==> src/rtl/wei_row_aligner_if.sv <==
// Purpose : bundles the weight-aligner request/response signals between the
//           index counter / SRAM read port (master) and the aligner (slave).
// Latency : n/a (wiring only).  Backpressure: i_cnt_en acts as a global stall.
//
// Signals (names seen from the aligner):
//   i_cnt_en     pipeline enable, low = stall
//   i_cnt_clear  synchronous clear, wins over i_cnt_en
//   i_waligned   weights row-aligned in memory (single-row windows)
//   i_row_ld     i_sram_data carries a new row this cycle
//   i_sram_data  SRAM row, word k at [k*OP_W +: OP_W]
//   i_woffs      window start word offset
//   i_outbounds  request past tiling end, emit zeros
//   i_done       context done flag, time-aligned with i_woffs
//   o_wei        weight window, weight k at [k*OP_W +: OP_W]
//   o_valid      o_wei valid this cycle
//   o_done       done flag delayed by one enabled cycle
interface wei_row_aligner_if #(
    parameter int OP_W   = 8,
    parameter int WORD_N = 8,
    parameter int WOFS_W = 3,
    parameter int Y      = 4
);
    logic                     i_cnt_en;
    logic                     i_cnt_clear;
    logic                     i_waligned;
    logic                     i_row_ld;
    logic [WORD_N*OP_W-1:0]   i_sram_data;
    logic [WOFS_W-1:0]        i_woffs;
    logic                     i_outbounds;
    logic                     i_done;
    logic [Y*OP_W-1:0]        o_wei;
    logic                     o_valid;
    logic                     o_done;

    // Upstream side: drives the request, observes the window.
    modport master (
        output i_cnt_en,
        output i_cnt_clear,
        output i_waligned,
        output i_row_ld,
        output i_sram_data,
        output i_woffs,
        output i_outbounds,
        output i_done,
        input  o_wei,
        input  o_valid,
        input  o_done
    );

    // Aligner side.
    modport slave (
        input  i_cnt_en,
        input  i_cnt_clear,
        input  i_waligned,
        input  i_row_ld,
        input  i_sram_data,
        input  i_woffs,
        input  i_outbounds,
        input  i_done,
        output o_wei,
        output o_valid,
        output o_done
    );
endinterface

==> src/rtl/wei_row_aligner.sv <==
// Purpose : keeps the last two SRAM weight rows and extracts a Y-word window
//           at an arbitrary word offset, which may straddle a row boundary.
// Latency : 1 cycle from i_woffs to o_wei; a loaded row is usable next cycle.
// Backpressure: i_cnt_en low freezes every register and masks o_valid/o_done.
//
// Ports:
//   i_clk   clock
//   i_rstn  asynchronous active-low reset
//   bus     wei_row_aligner_if.slave (request in, window/valid/done out)
//
// WORD_N must equal 2**WOFS_W so that the aligned-mode offset wraps for free
// in WOFS_W-bit arithmetic; 1 <= Y <= WORD_N keeps the unaligned index within
// the two buffered rows (max index WORD_N+Y-2).
module wei_row_aligner #(
    parameter int OP_W   = 8,
    parameter int WORD_N = 8,
    parameter int WOFS_W = 3,
    parameter int Y      = 4
) (
    input  logic               i_clk,
    input  logic               i_rstn,
    wei_row_aligner_if.slave   bus
);

    localparam int ROW_W = WORD_N * OP_W;
    localparam int WIN_W = Y * OP_W;

    // IDLE : no row buffered since clear/reset.
    // PRIME: one row buffered, unaligned mode still needs the previous row.
    // RUN  : enough rows buffered, every enabled cycle produces a window.
    typedef enum logic [1:0] {
        ST_IDLE  = 2'd0,
        ST_PRIME = 2'd1,
        ST_RUN   = 2'd2
    } state_t;

    state_t             state_q, state_d;
    logic [ROW_W-1:0]   h_q, h_d;       // newest row
    logic [ROW_W-1:0]   l_q, l_d;       // previous row
    logic [WIN_W-1:0]   wei_q, wei_d;
    logic               valid_q, valid_d;
    logic               done_q, done_d;

    // ------------------------------------------------------------------
    // Window selection, purely from the registered rows: a row loaded on
    // this edge only becomes selectable in the following cycle.
    // ------------------------------------------------------------------
    logic [2*ROW_W-1:0] pair;           // L as words 0..WORD_N-1, H above it
    logic [WIN_W-1:0]   window;

    assign pair = {h_q, l_q};

    for (genvar k = 0; k < Y; k++) begin : g_sel
        // Aligned: offset wraps inside H (WOFS_W-bit add is mod WORD_N).
        logic [WOFS_W-1:0] a_idx;
        // Unaligned: one extra bit addresses the 2*WORD_N word pair; the
        // sum never exceeds WORD_N+Y-2 so no wrap is needed.
        logic [WOFS_W:0]   u_idx;

        assign a_idx = bus.i_woffs + WOFS_W'(k);
        assign u_idx = {1'b0, bus.i_woffs} + (WOFS_W+1)'(k);

        assign window[k*OP_W +: OP_W] = bus.i_waligned
                                      ? h_q[a_idx*OP_W +: OP_W]
                                      : pair[u_idx*OP_W +: OP_W];
    end

    // ------------------------------------------------------------------
    // Next-state logic: FSM, row buffer and output registers.
    // ------------------------------------------------------------------
    always_comb begin
        state_d = state_q;
        h_d     = h_q;
        l_d     = l_q;
        wei_d   = wei_q;
        valid_d = valid_q;
        done_d  = done_q;

        if (bus.i_cnt_clear) begin
            // Clear behaves exactly like reset and overrides loads/selection.
            state_d = ST_IDLE;
            h_d     = '0;
            l_d     = '0;
            wei_d   = '0;
            valid_d = 1'b0;
            done_d  = 1'b0;
        end else if (bus.i_cnt_en) begin
            if (bus.i_row_ld) begin
                h_d = bus.i_sram_data;
                l_d = h_q;

                unique case (state_q)
                    // An aligned window needs only the newest row, an
                    // unaligned one needs the preceding row as well.
                    ST_IDLE:  state_d = bus.i_waligned ? ST_RUN : ST_PRIME;
                    ST_PRIME: state_d = ST_RUN;
                    ST_RUN:   state_d = ST_RUN;
                    default:  state_d = ST_IDLE;
                endcase
            end

            // Out-of-bounds only matters while windows are being produced.
            if (state_q == ST_RUN) begin
                wei_d   = bus.i_outbounds ? '0 : window;
                valid_d = 1'b1;
            end else begin
                valid_d = 1'b0;
            end

            done_d = bus.i_done;
        end
    end

    always_ff @(posedge i_clk or negedge i_rstn) begin
        if (!i_rstn) begin
            state_q <= ST_IDLE;
            h_q     <= '0;
            l_q     <= '0;
            wei_q   <= '0;
            valid_q <= 1'b0;
            done_q  <= 1'b0;
        end else begin
            state_q <= state_d;
            h_q     <= h_d;
            l_q     <= l_d;
            wei_q   <= wei_d;
            valid_q <= valid_d;
            done_q  <= done_d;
        end
    end

    // ------------------------------------------------------------------
    // Outputs. Valid/done are masked during a stall so the consumer never
    // sees the same beat twice; the window itself simply holds.
    // ------------------------------------------------------------------
    assign bus.o_wei   = wei_q;
    assign bus.o_valid = valid_q & bus.i_cnt_en;
    assign bus.o_done  = done_q  & bus.i_cnt_en;

endmodule

==> src/flat_wrapper.sv <==
// flat-port wrapper written by rule: the top's interface ports become plain ports
module wei_row_aligner_flat 
#(
    parameter int OP_W   = 8,
    parameter int WORD_N = 8,
    parameter int WOFS_W = 3,
    parameter int Y      = 4
)
  (i_clk, i_rstn, bus_i_cnt_en, bus_i_cnt_clear, bus_i_waligned, bus_i_row_ld, bus_i_sram_data, bus_i_woffs, bus_i_outbounds, bus_i_done, bus_o_wei, bus_o_valid, bus_o_done);
  wei_row_aligner_if #(.OP_W(OP_W), .WORD_N(WORD_N), .WOFS_W(WOFS_W), .Y(Y)) bus_i ();
  input  logic i_clk;
  input  logic i_rstn;
  input wire logic [$bits(bus_i.i_cnt_en)-1:0] bus_i_cnt_en;
  input wire logic [$bits(bus_i.i_cnt_clear)-1:0] bus_i_cnt_clear;
  input wire logic [$bits(bus_i.i_waligned)-1:0] bus_i_waligned;
  input wire logic [$bits(bus_i.i_row_ld)-1:0] bus_i_row_ld;
  input wire logic [$bits(bus_i.i_sram_data)-1:0] bus_i_sram_data;
  input wire logic [$bits(bus_i.i_woffs)-1:0] bus_i_woffs;
  input wire logic [$bits(bus_i.i_outbounds)-1:0] bus_i_outbounds;
  input wire logic [$bits(bus_i.i_done)-1:0] bus_i_done;
  output wire logic [$bits(bus_i.o_wei)-1:0] bus_o_wei;
  output wire logic [$bits(bus_i.o_valid)-1:0] bus_o_valid;
  output wire logic [$bits(bus_i.o_done)-1:0] bus_o_done;
  assign bus_i.i_cnt_en = bus_i_cnt_en;
  assign bus_i.i_cnt_clear = bus_i_cnt_clear;
  assign bus_i.i_waligned = bus_i_waligned;
  assign bus_i.i_row_ld = bus_i_row_ld;
  assign bus_i.i_sram_data = bus_i_sram_data;
  assign bus_i.i_woffs = bus_i_woffs;
  assign bus_i.i_outbounds = bus_i_outbounds;
  assign bus_i.i_done = bus_i_done;
  assign bus_o_wei = bus_i.o_wei;
  assign bus_o_valid = bus_i.o_valid;
  assign bus_o_done = bus_i.o_done;
  wei_row_aligner #(.OP_W(OP_W), .WORD_N(WORD_N), .WOFS_W(WOFS_W), .Y(Y)) u_core (.i_clk(i_clk), .i_rstn(i_rstn), .bus(bus_i));
endmodule
==> config.mk <==
export PLATFORM = ihp-sg13g2
export DESIGN_NAME = wei_row_aligner_flat
export DESIGN_NICKNAME = d
export VERILOG_FILES = /design/src/rtl/wei_row_aligner_if.sv /design/src/rtl/wei_row_aligner.sv /design/src/flat_wrapper.sv
export SDC_FILE = /design/constraint.sdc
export NUM_CORES = 1
export LEC_CHECK = 0
export BUFFER_PORTS_ARGS = -buffer_cell sg13g2_buf_2
export CORE_UTILIZATION = 50
export CTS_BUF_LIST = sg13g2_buf_8
export DETAILED_ROUTE_END_ITERATION = 12
export GPL_TIMING_DRIVEN = 0
export PLACE_DENSITY = 0.82
export SYNTH_ARGS = -nofsm -noshare
export SYNTH_HDL_FRONTEND = slang
export SYNTH_SLANG_ARGS = --single-unit
==> constraint.sdc <==
create_clock -name i_clk -period 2.2 [get_ports i_clk]
set_input_delay 0.33 -clock i_clk [delete_from_list [all_inputs] [get_ports i_clk]]
set_output_delay 0.33 -clock i_clk [all_outputs]
set_load 0.02 [all_outputs]
==> impl_metrics.py, run 1 <==
metrics = {
    "status": {
        "status": "finished, violations left",
        "violations": "max-fanout violations",
    },
    "sta": {
        "hold_viol_final": 0,
        "clock_skew_ns": 0.01234,
        "tns_ns": 0,
        "period_share": 0.9555,
        "drv_fanout": 1,
        "max_freq_mhz": 475.7,
        "rsz0062_at_grt": "no",
        "tightestPinTransition_ns": 0.5075,
        "drv_slew": 0,
        "slew_headroom": 0.7976,
        "min_period_ns": 2.102,
        "finalSetupViolCount": 0,
    },
    "layout": {
        "layout.cells.non_filler": 1229,
        "drive_gt1_frac": 0.1937,
        "n_antenna_cell": 0,
        "finish.net_count": 1302,
        "area_growth_pct": 15.27,
    },
    "power": {
        "p_int_w": 0.006196,
        "p_seq_frac": 0.550,
        "swShare": 0.1826,
        "switching_power_w": 0.001385,
        "irDropWorstVdd_uv": 8767,
        "power_per_cell_area_nw_per_um2": 349.7,
        "p_comb_frac": 0.113,
        "clkPwrFrac": 0.337,
        "power.leakage_nw": 1079,
        "total_power_w": 0.007582,
    },
    "critical_path": {
        "critPathRequiredTime_ns": 2.37,
        "cp_slowest_cell": "buf_1",
        "r2r-start": "u_core.state_q[0]",
        "cp-start-kind": "input port",
        "reg2reg_to": "u_core.bus.o_wei[10]",
        "worst-setup-path-type": "in -> reg",
        "regToRegSetupSlack_ns": 0.45,
        "cp-startpoint": "bus_i_woffs[0]",
        "reg2reg_depth": 10,
        "cp-endpoint": "u_core.bus.o_wei[3]",
        "worstPathArrival_ns": 2.27,
        "path_cells": "buf_4, buf_8, buf_1, buf_8, buf_1, buf_8, buf_1, mux4_1, a22oi_1, nand3_1",
        "cpPeakStageDelay_ns": 0.40,
        "crit_path_end_kind": "flip-flop",
        "cp_max_fo": 8,
    },
    "placed_design": {
        "port_buffers": 102,
        "gp_congestion": 0.5647,
        "dpl.hpwl_um": 40630,
        "dp.cells": 1176,
    },
    "clocking": {
        "clockBufferDepth": 3,
        "cts_tree": "built",
        "clock-sinks": 164,
        "cts_setup_buffers": 0,
        "clkSlewWorstSetupHoldPaths_ns": 0.03,
        "cts_resized": 0,
        "root_buffer": "buf_8",
        "numCtsBuffers": 49,
        "hold_buffers": 0,
        "htreeDepth": 5,
        "clk_latency_ns": 0.31,
    },
    "detailed_routing": {
        "drcViolationCount": 0,
        "ant_nets": 0,
        "wirelength_um": 50150,
        "drt-initial-drc-count": 975,
        "viasPerCell": 7.513,
        "vias": 9233,
        "drt-pass1-iter-count": 5,
        "wl_per_cell_um": 40.80,
    },
    "global_routing": {
        "grt_max_degree": 17,
        "track_usage": 0.1255,
        "antenna_found_initial": 0,
        "grt_pass1_vias": 9122,
        "gr-total-overflow": 0,
        "grt_pass1_wl_um": 72440,
    },
    "synthesis": {
        "ys_seq_elements": 164,
        "synth_top_area_share": 0.4273,
        "synth_cell_types": 31,
        "yosys_warnings": 1,
        "syn_nets": 1043,
        "yosysTopAreaCell": "dfrbpq_1",
        "syn_area_um2": 18810,
        "synthFlopType": "dfrbpq_1",
        "syn_area_per_cell_um2": 19.43,
        "synthCells": 968,
        "ys_seq_area_frac": 0.4273,
        "synth.top_cells.by_area": "dfrbpq_1, mux4_1, a22oi_1",
    },
    "floorplanning": {
        "ios": 109,
        "nWellTaps": 0,
        "rows": 50,
        "die_y_um": 229.0,
        "start_util": 0.5144,
        "fp.dieW_um": 229.0,
        "die_area_um2": 52420,
        "core_area_um2": 36560,
    },
    "worst_hold_path": {
        "min_path_type": "in -> reg",
    },
    "flow_run": {
        "max_cap_viol_count": 0,
    },
}
layout make-up:
| cell class | count | area [µm²] |
|---|---|---|
| flip-flops and latches | 164 | 8034 |
| clock buffers | 49 | 1156 |
| fillers | 1833 | 14880 |
| clock inverters | 4 | 21.77 |
| inverters | 133 | 727.6 |
| multi-input cells | 534 | 8510 |
| repair buffers | 208 | 1695 |
| plain buffers | 137 | 1537 |
per-stage QoR:
step	setup slack, ns	cell area (µm²)	hold WS (ns)	utilization
global route	0.05981	21680	0.1591	0.5930
detailed placement	-0.1204	20500	0.2983	0.5608
global placement	-0.3336	19730	0.2893	0.5398
floorplan	0.9927	18810	0.2768	-
CTS	0.2111	21680	0.1625	0.5930
finish	0.09796	21680	0.1795	0.5930
cells in the mapped netlist (18+ instances only):
cell	number
a22oi_1	143
dfrbpq_1	164
mux2_1	65
nand3_1	59
nand2b_1	19
buf_8	18
nand2_1	60
nand4_1	18
buf_4	19
buf_2	40
mux4_1	96
buf_1	59
inv_1	131
how the worst min path moves through the flow:
stage	from	endpoint	slack (ns)	cells after the start
3_3_place_gp	u_core.valid_q	u_core.valid_q	0.29	2
4_1_cts	bus_i_cnt_clear	u_core.valid_q	0.16	2
5_1_grt	bus_i_sram_data[14]	u_core.h_q[14]	0.16	3
2_1_floorplan	u_core.done_q	u_core.done_q	0.28	2
6_report	bus_i_cnt_clear	u_core.valid_q	0.18	2
3_5_place_dp	u_core.done_q	u_core.done_q	0.30	2
flip-flops by register name, indices dropped and copies added (netlist names):
| signal | cells |
|---|---|
| u_core.l_q | 64 |
| u_core.h_q | 64 |
| u_core.bus.o_wei | 32 |
| u_core.done_q | 1 |
| u_core.state_q | 2 |
| u_core.valid_q | 1 |
cell usage in the layout, fill, tap and decap left out, types with 16 or more instances in the layout:
| cell | count |
|---|---|
| a22oi_1 | 143 |
| buf_1 | 165 |
| buf_2 | 142 |
| buf_4 | 19 |
| buf_8 | 67 |
| dfrbpq_1 | 164 |
| inv_1 | 135 |
| mux2_1 | 65 |
| mux4_1 | 96 |
| nand2_1 | 60 |
| nand2b_1 | 19 |
| nand3_1 | 59 |
| nand4_1 | 18 |
| nor2_1 | 16 |
critical path: cells and delay by family:
| family | cells | cell delay [ns] |
|---|---|---|
| buffers and inverters | 7 | 1.35 |
| AOI/OAI and AO/OA | 1 | 0.09 |
| and+or+nand+nor | 1 | 0.11 |
| muxes | 1 | 0.38 |
power groups by stage:
stage          registers, W  logic, W  clock network, W
2_1_floorplan       0.00419  0.000547                 0
3_3_place_gp        0.00421  0.000757                 0
3_5_place_dp        0.00420  0.000833                 0
4_1_cts             0.00417  0.000836           0.00255
5_1_grt             0.00417  0.000892           0.00267
6_report            0.00417  0.000854           0.00256
cell families after synthesis:
| logic type | synth area share |
|---|---|
| AND/OR/NAND/NOR | 0.09958 |
| XOR/XNOR | 0.003088 |
| AO/OA/AOI/OAI | 0.09235 |
| flip-flops | 0.4273 |
| buffers and inverters | 0.1204 |
| multiplexers | 0.2573 |
per-layer routing:
layer   GRT usage  vias up  wire (µm)
Metal1          -     4248          -
Metal2     0.2806     4345      21150
Metal3     0.2154      582      23750
Metal4    0.01210       58       4836
Metal5  0.0004700        -        409
No activity file was read; power rests on OpenSTA's default activity.
==> inputs of run 2 (changes only) <==
--- a/config.mk
+++ b/config.mk
@@ -5,6 +5,7 @@
 export SDC_FILE = /design/constraint.sdc
 export NUM_CORES = 1
 export LEC_CHECK = 0
+export ABC_AREA = 1
 export BUFFER_PORTS_ARGS = -buffer_cell sg13g2_buf_2
 export CORE_UTILIZATION = 50
 export CTS_BUF_LIST = sg13g2_buf_8
==> run 2 against run 1 <==
The flow still finishes with violations (max-fanout violations). Critical endpoint is now u_core.bus.o_wei[19]. Highest routed layer unchanged. Critical path depth grew 3. Clock skew down 0.0054 ns. Synthesized area is 2.0% higher.
==> impl_metrics.py, run 2 <==
metrics = {
    "detailed_routing": {
        "ant_nets": 0,
        "wl_per_cell_um": 32.94,
        "vias": 12390,
        "viasPerCell": 6.657,
        "metal2Wirelength_um": 23640,
        "drt-pass1-iter-count": 5,
        "drcViolationCount": 0,
        "drt-initial-drc-count": 1156,
        "wl_metal4_um": 9128,
        "wirelength_um": 61300,
        "routed-wl-metal3_um": 26220,
    },
    "placed_design": {
        "gp_congestion": 0.6731,
        "dpl.hpwl_um": 49400,
        "port_buffers": 106,
        "dp.cells": 1808,
    },
    "clocking": {
        "htreeDepth": 5,
        "cts_tree": "built",
        "clockBufferDepth": 3,
        "root_buffer": "buf_8",
        "clock-sinks": 164,
        "clkSlewWorstSetupHoldPaths_ns": 0.03,
        "cts_setup_buffers": 0,
        "hold_buffers": 0,
        "numCtsBuffers": 49,
        "clk_latency_ns": 0.31,
        "cts_resized": 0,
    },
    "power": {
        "switching_power_w": 0.001807,
        "p_comb_frac": 0.134,
        "clkPwrFrac": 0.317,
        "swShare": 0.2230,
        "p_seq_frac": 0.549,
        "power.leakage_nw": 1059,
        "irDropWorstVdd_uv": 8583,
        "p_int_w": 0.006295,
        "total_power_w": 0.008104,
        "power_per_cell_area_nw_per_um2": 363.6,
    },
    "worst_hold_path": {
        "min_path_type": "in -> reg",
    },
    "synthesis": {
        "synth_cell_types": 21,
        "ys_seq_area_frac": 0.4188,
        "synth_top_area_share": 0.4188,
        "synthFlopType": "dfrbpq_1",
        "yosysTopAreaCell": "dfrbpq_1",
        "synth.top_cells.by_area": "dfrbpq_1, nand2_1, nand3_1",
        "ys_seq_elements": 164,
        "syn_area_per_cell_um2": 12.23,
        "yosys_warnings": 1,
        "synthCells": 1569,
        "ys_top_cells_by_count": "nand2_1, nand3_1, dfrbpq_1",
        "yosysMostFrequentCell": "nand2_1",
        "syn_area_um2": 19190,
        "syn_nets": 1644,
    },
    "critical_path": {
        "cp-start-kind": "input port",
        "cpPeakStageDelay_ns": 0.22,
        "critPathRequiredTime_ns": 2.39,
        "crit_path_end_kind": "flip-flop",
        "worst-setup-path-type": "in -> reg",
        "worst-path-buf-inv": 7,
        "cp_slowest_cell": "buf_1",
        "path_cells": "buf_8, buf_8, buf_1, buf_8, buf_1, buf_2, buf_1, nand2_1, nand3_1, nand3_1, a21oi_1, nand2_1, nand2_1",
        "cp_max_fo": 8,
        "worstPathArrival_ns": 2.09,
        "path_delay_family": "buffers and inverters",
    },
    "sta": {
        "rsz0062_at_grt": "no",
        "clock_skew_ns": 0.006931,
        "drv_slew": 0,
        "holdWs_ns": 0.1773,
        "slew_headroom": 0.8612,
        "hold_viol_final": 0,
        "tightestPinTransition_ns": 0.3481,
        "max_freq_mhz": 527.5,
        "drv_fanout": 1,
        "period_share": 0.8618,
        "finalSetupViolCount": 0,
        "min_period_ns": 1.896,
    },
    "floorplanning": {
        "fp.dieW_um": 230.9,
        "core_area_um2": 37660,
        "nWellTaps": 0,
        "rows": 51,
        "die_y_um": 230.9,
        "die_area_um2": 53310,
        "start_util": 0.5094,
        "ios": 109,
    },
    "flow_run": {
        "max_cap_viol_count": 0,
    },
    "layout": {
        "finish.net_count": 1934,
        "mostFrequentLayoutCells": "nand2_1, nand3_1, buf_1",
        "n_antenna_cell": 0,
        "drive_gt1_frac": 0.1236,
        "mostFrequentLayoutCell": "nand2_1",
        "layout.cells.non_filler": 1861,
        "area_growth_pct": 16.18,
    },
    "global_routing": {
        "gr-total-overflow": 0,
        "grt_pass1_vias": 12140,
        "grt_max_degree": 17,
        "grt_pass1_wl_um": 89510,
        "antenna_found_initial": 0,
        "track_usage": 0.1496,
    },
    "status": {
        "violations": "max-fanout violations",
        "status": "finished, violations left",
    },
}
run 2: cell count changes in the layout (fill, tap and decap cells not counted), moves of 13 or more:
cell	delta
nand3_1	+226
mux2_1	-65
nand4_1	-18
a22oi_1	-143
o21ai_1	+135
buf_4	-13
mux4_1	-96
nand2_1	+587
buf_1	+15
run 2: cell families (layout without fill, tap and decap cells):
group	after synthesis	in the layout	synth area share
AOI/OAI and AO/OA	160	160	0.07641
and+or+nand+nor	991	991	0.4068
buffers and inverters	250	542	0.09495
xor gates and xnor gates	4	4	0.003026
DFF	164	164	0.4188
run 2: layout make-up:
class / count / area, µm²
buffer: 107 / 1034
clock buffer: 49 / 1156
clock inverter: 4 / 21.77
fill: 2172 / 15370
inverter: 143 / 787.5
multi-input combinational: 1155 / 9330
sequential: 164 / 8034
timing repair buffer: 239 / 1927
run 2: worst min-delay path: cells and delay by family:
family | cells | cell delay [ns]
buf+inv | 1 | 0.06
compound gates | 1 | 0.04
simple gates | 1 | 0.03
run 2: through the flow:
step	setup WS (ns)	util	TNS, ns	instance area, µm²
after floorplan	1.014	-	0	19190
after global placement	-0.3581	0.5350	-52.02	20150
after detailed placement	0.1030	0.5606	0	21110
after CTS	0.4079	0.5918	0	22290
after global routing	0.2684	0.5918	0	22290
final	0.3041	0.5918	0	22290
run 2: final timing paths:
| check | cells past startpoint | from | slack, ns | to |
|---|---|---|---|---|
| setup / recovery | 13 | bus_i_woffs[0] | 0.30 | u_core.bus.o_wei[19] |
| hold / removal | 3 | bus_i_sram_data[57] | 0.18 | u_core.h_q[57] |
| setup reg to reg | 9 | u_core.state_q[0] | 0.74 | u_core.bus.o_wei[6] |
| hold reg to reg | 2 | u_core.h_q[35] | 0.29 | u_core.l_q[35] |
| max in group asynchronous | 6 | i_rstn | 0.74 | u_core.l_q[32] |
| min in group asynchronous | 3 | i_rstn | 0.63 | u_core.valid_q |
run 2: per-layer routing:
metal | vias to the layer above | share of wire | GRT usage
Metal5 | - | 0.038 | 0.01196
Metal4 | 161 | 0.15 | 0.03690
Metal3 | 1050 | 0.43 | 0.2358
Metal2 | 5473 | 0.39 | 0.3254
Metal1 | 5705 | - | -
run 2: power by group through the flow:
stage	combinational, W	sequential, W	clock [W]
after floorplan	0.000621	0.00440	0
final	0.00108	0.00445	0.00257
after global routing	0.00117	0.00445	0.00270
after global placement	0.000933	0.00449	0
after detailed placement	0.00104	0.00447	0
after CTS	0.00105	0.00444	0.00256
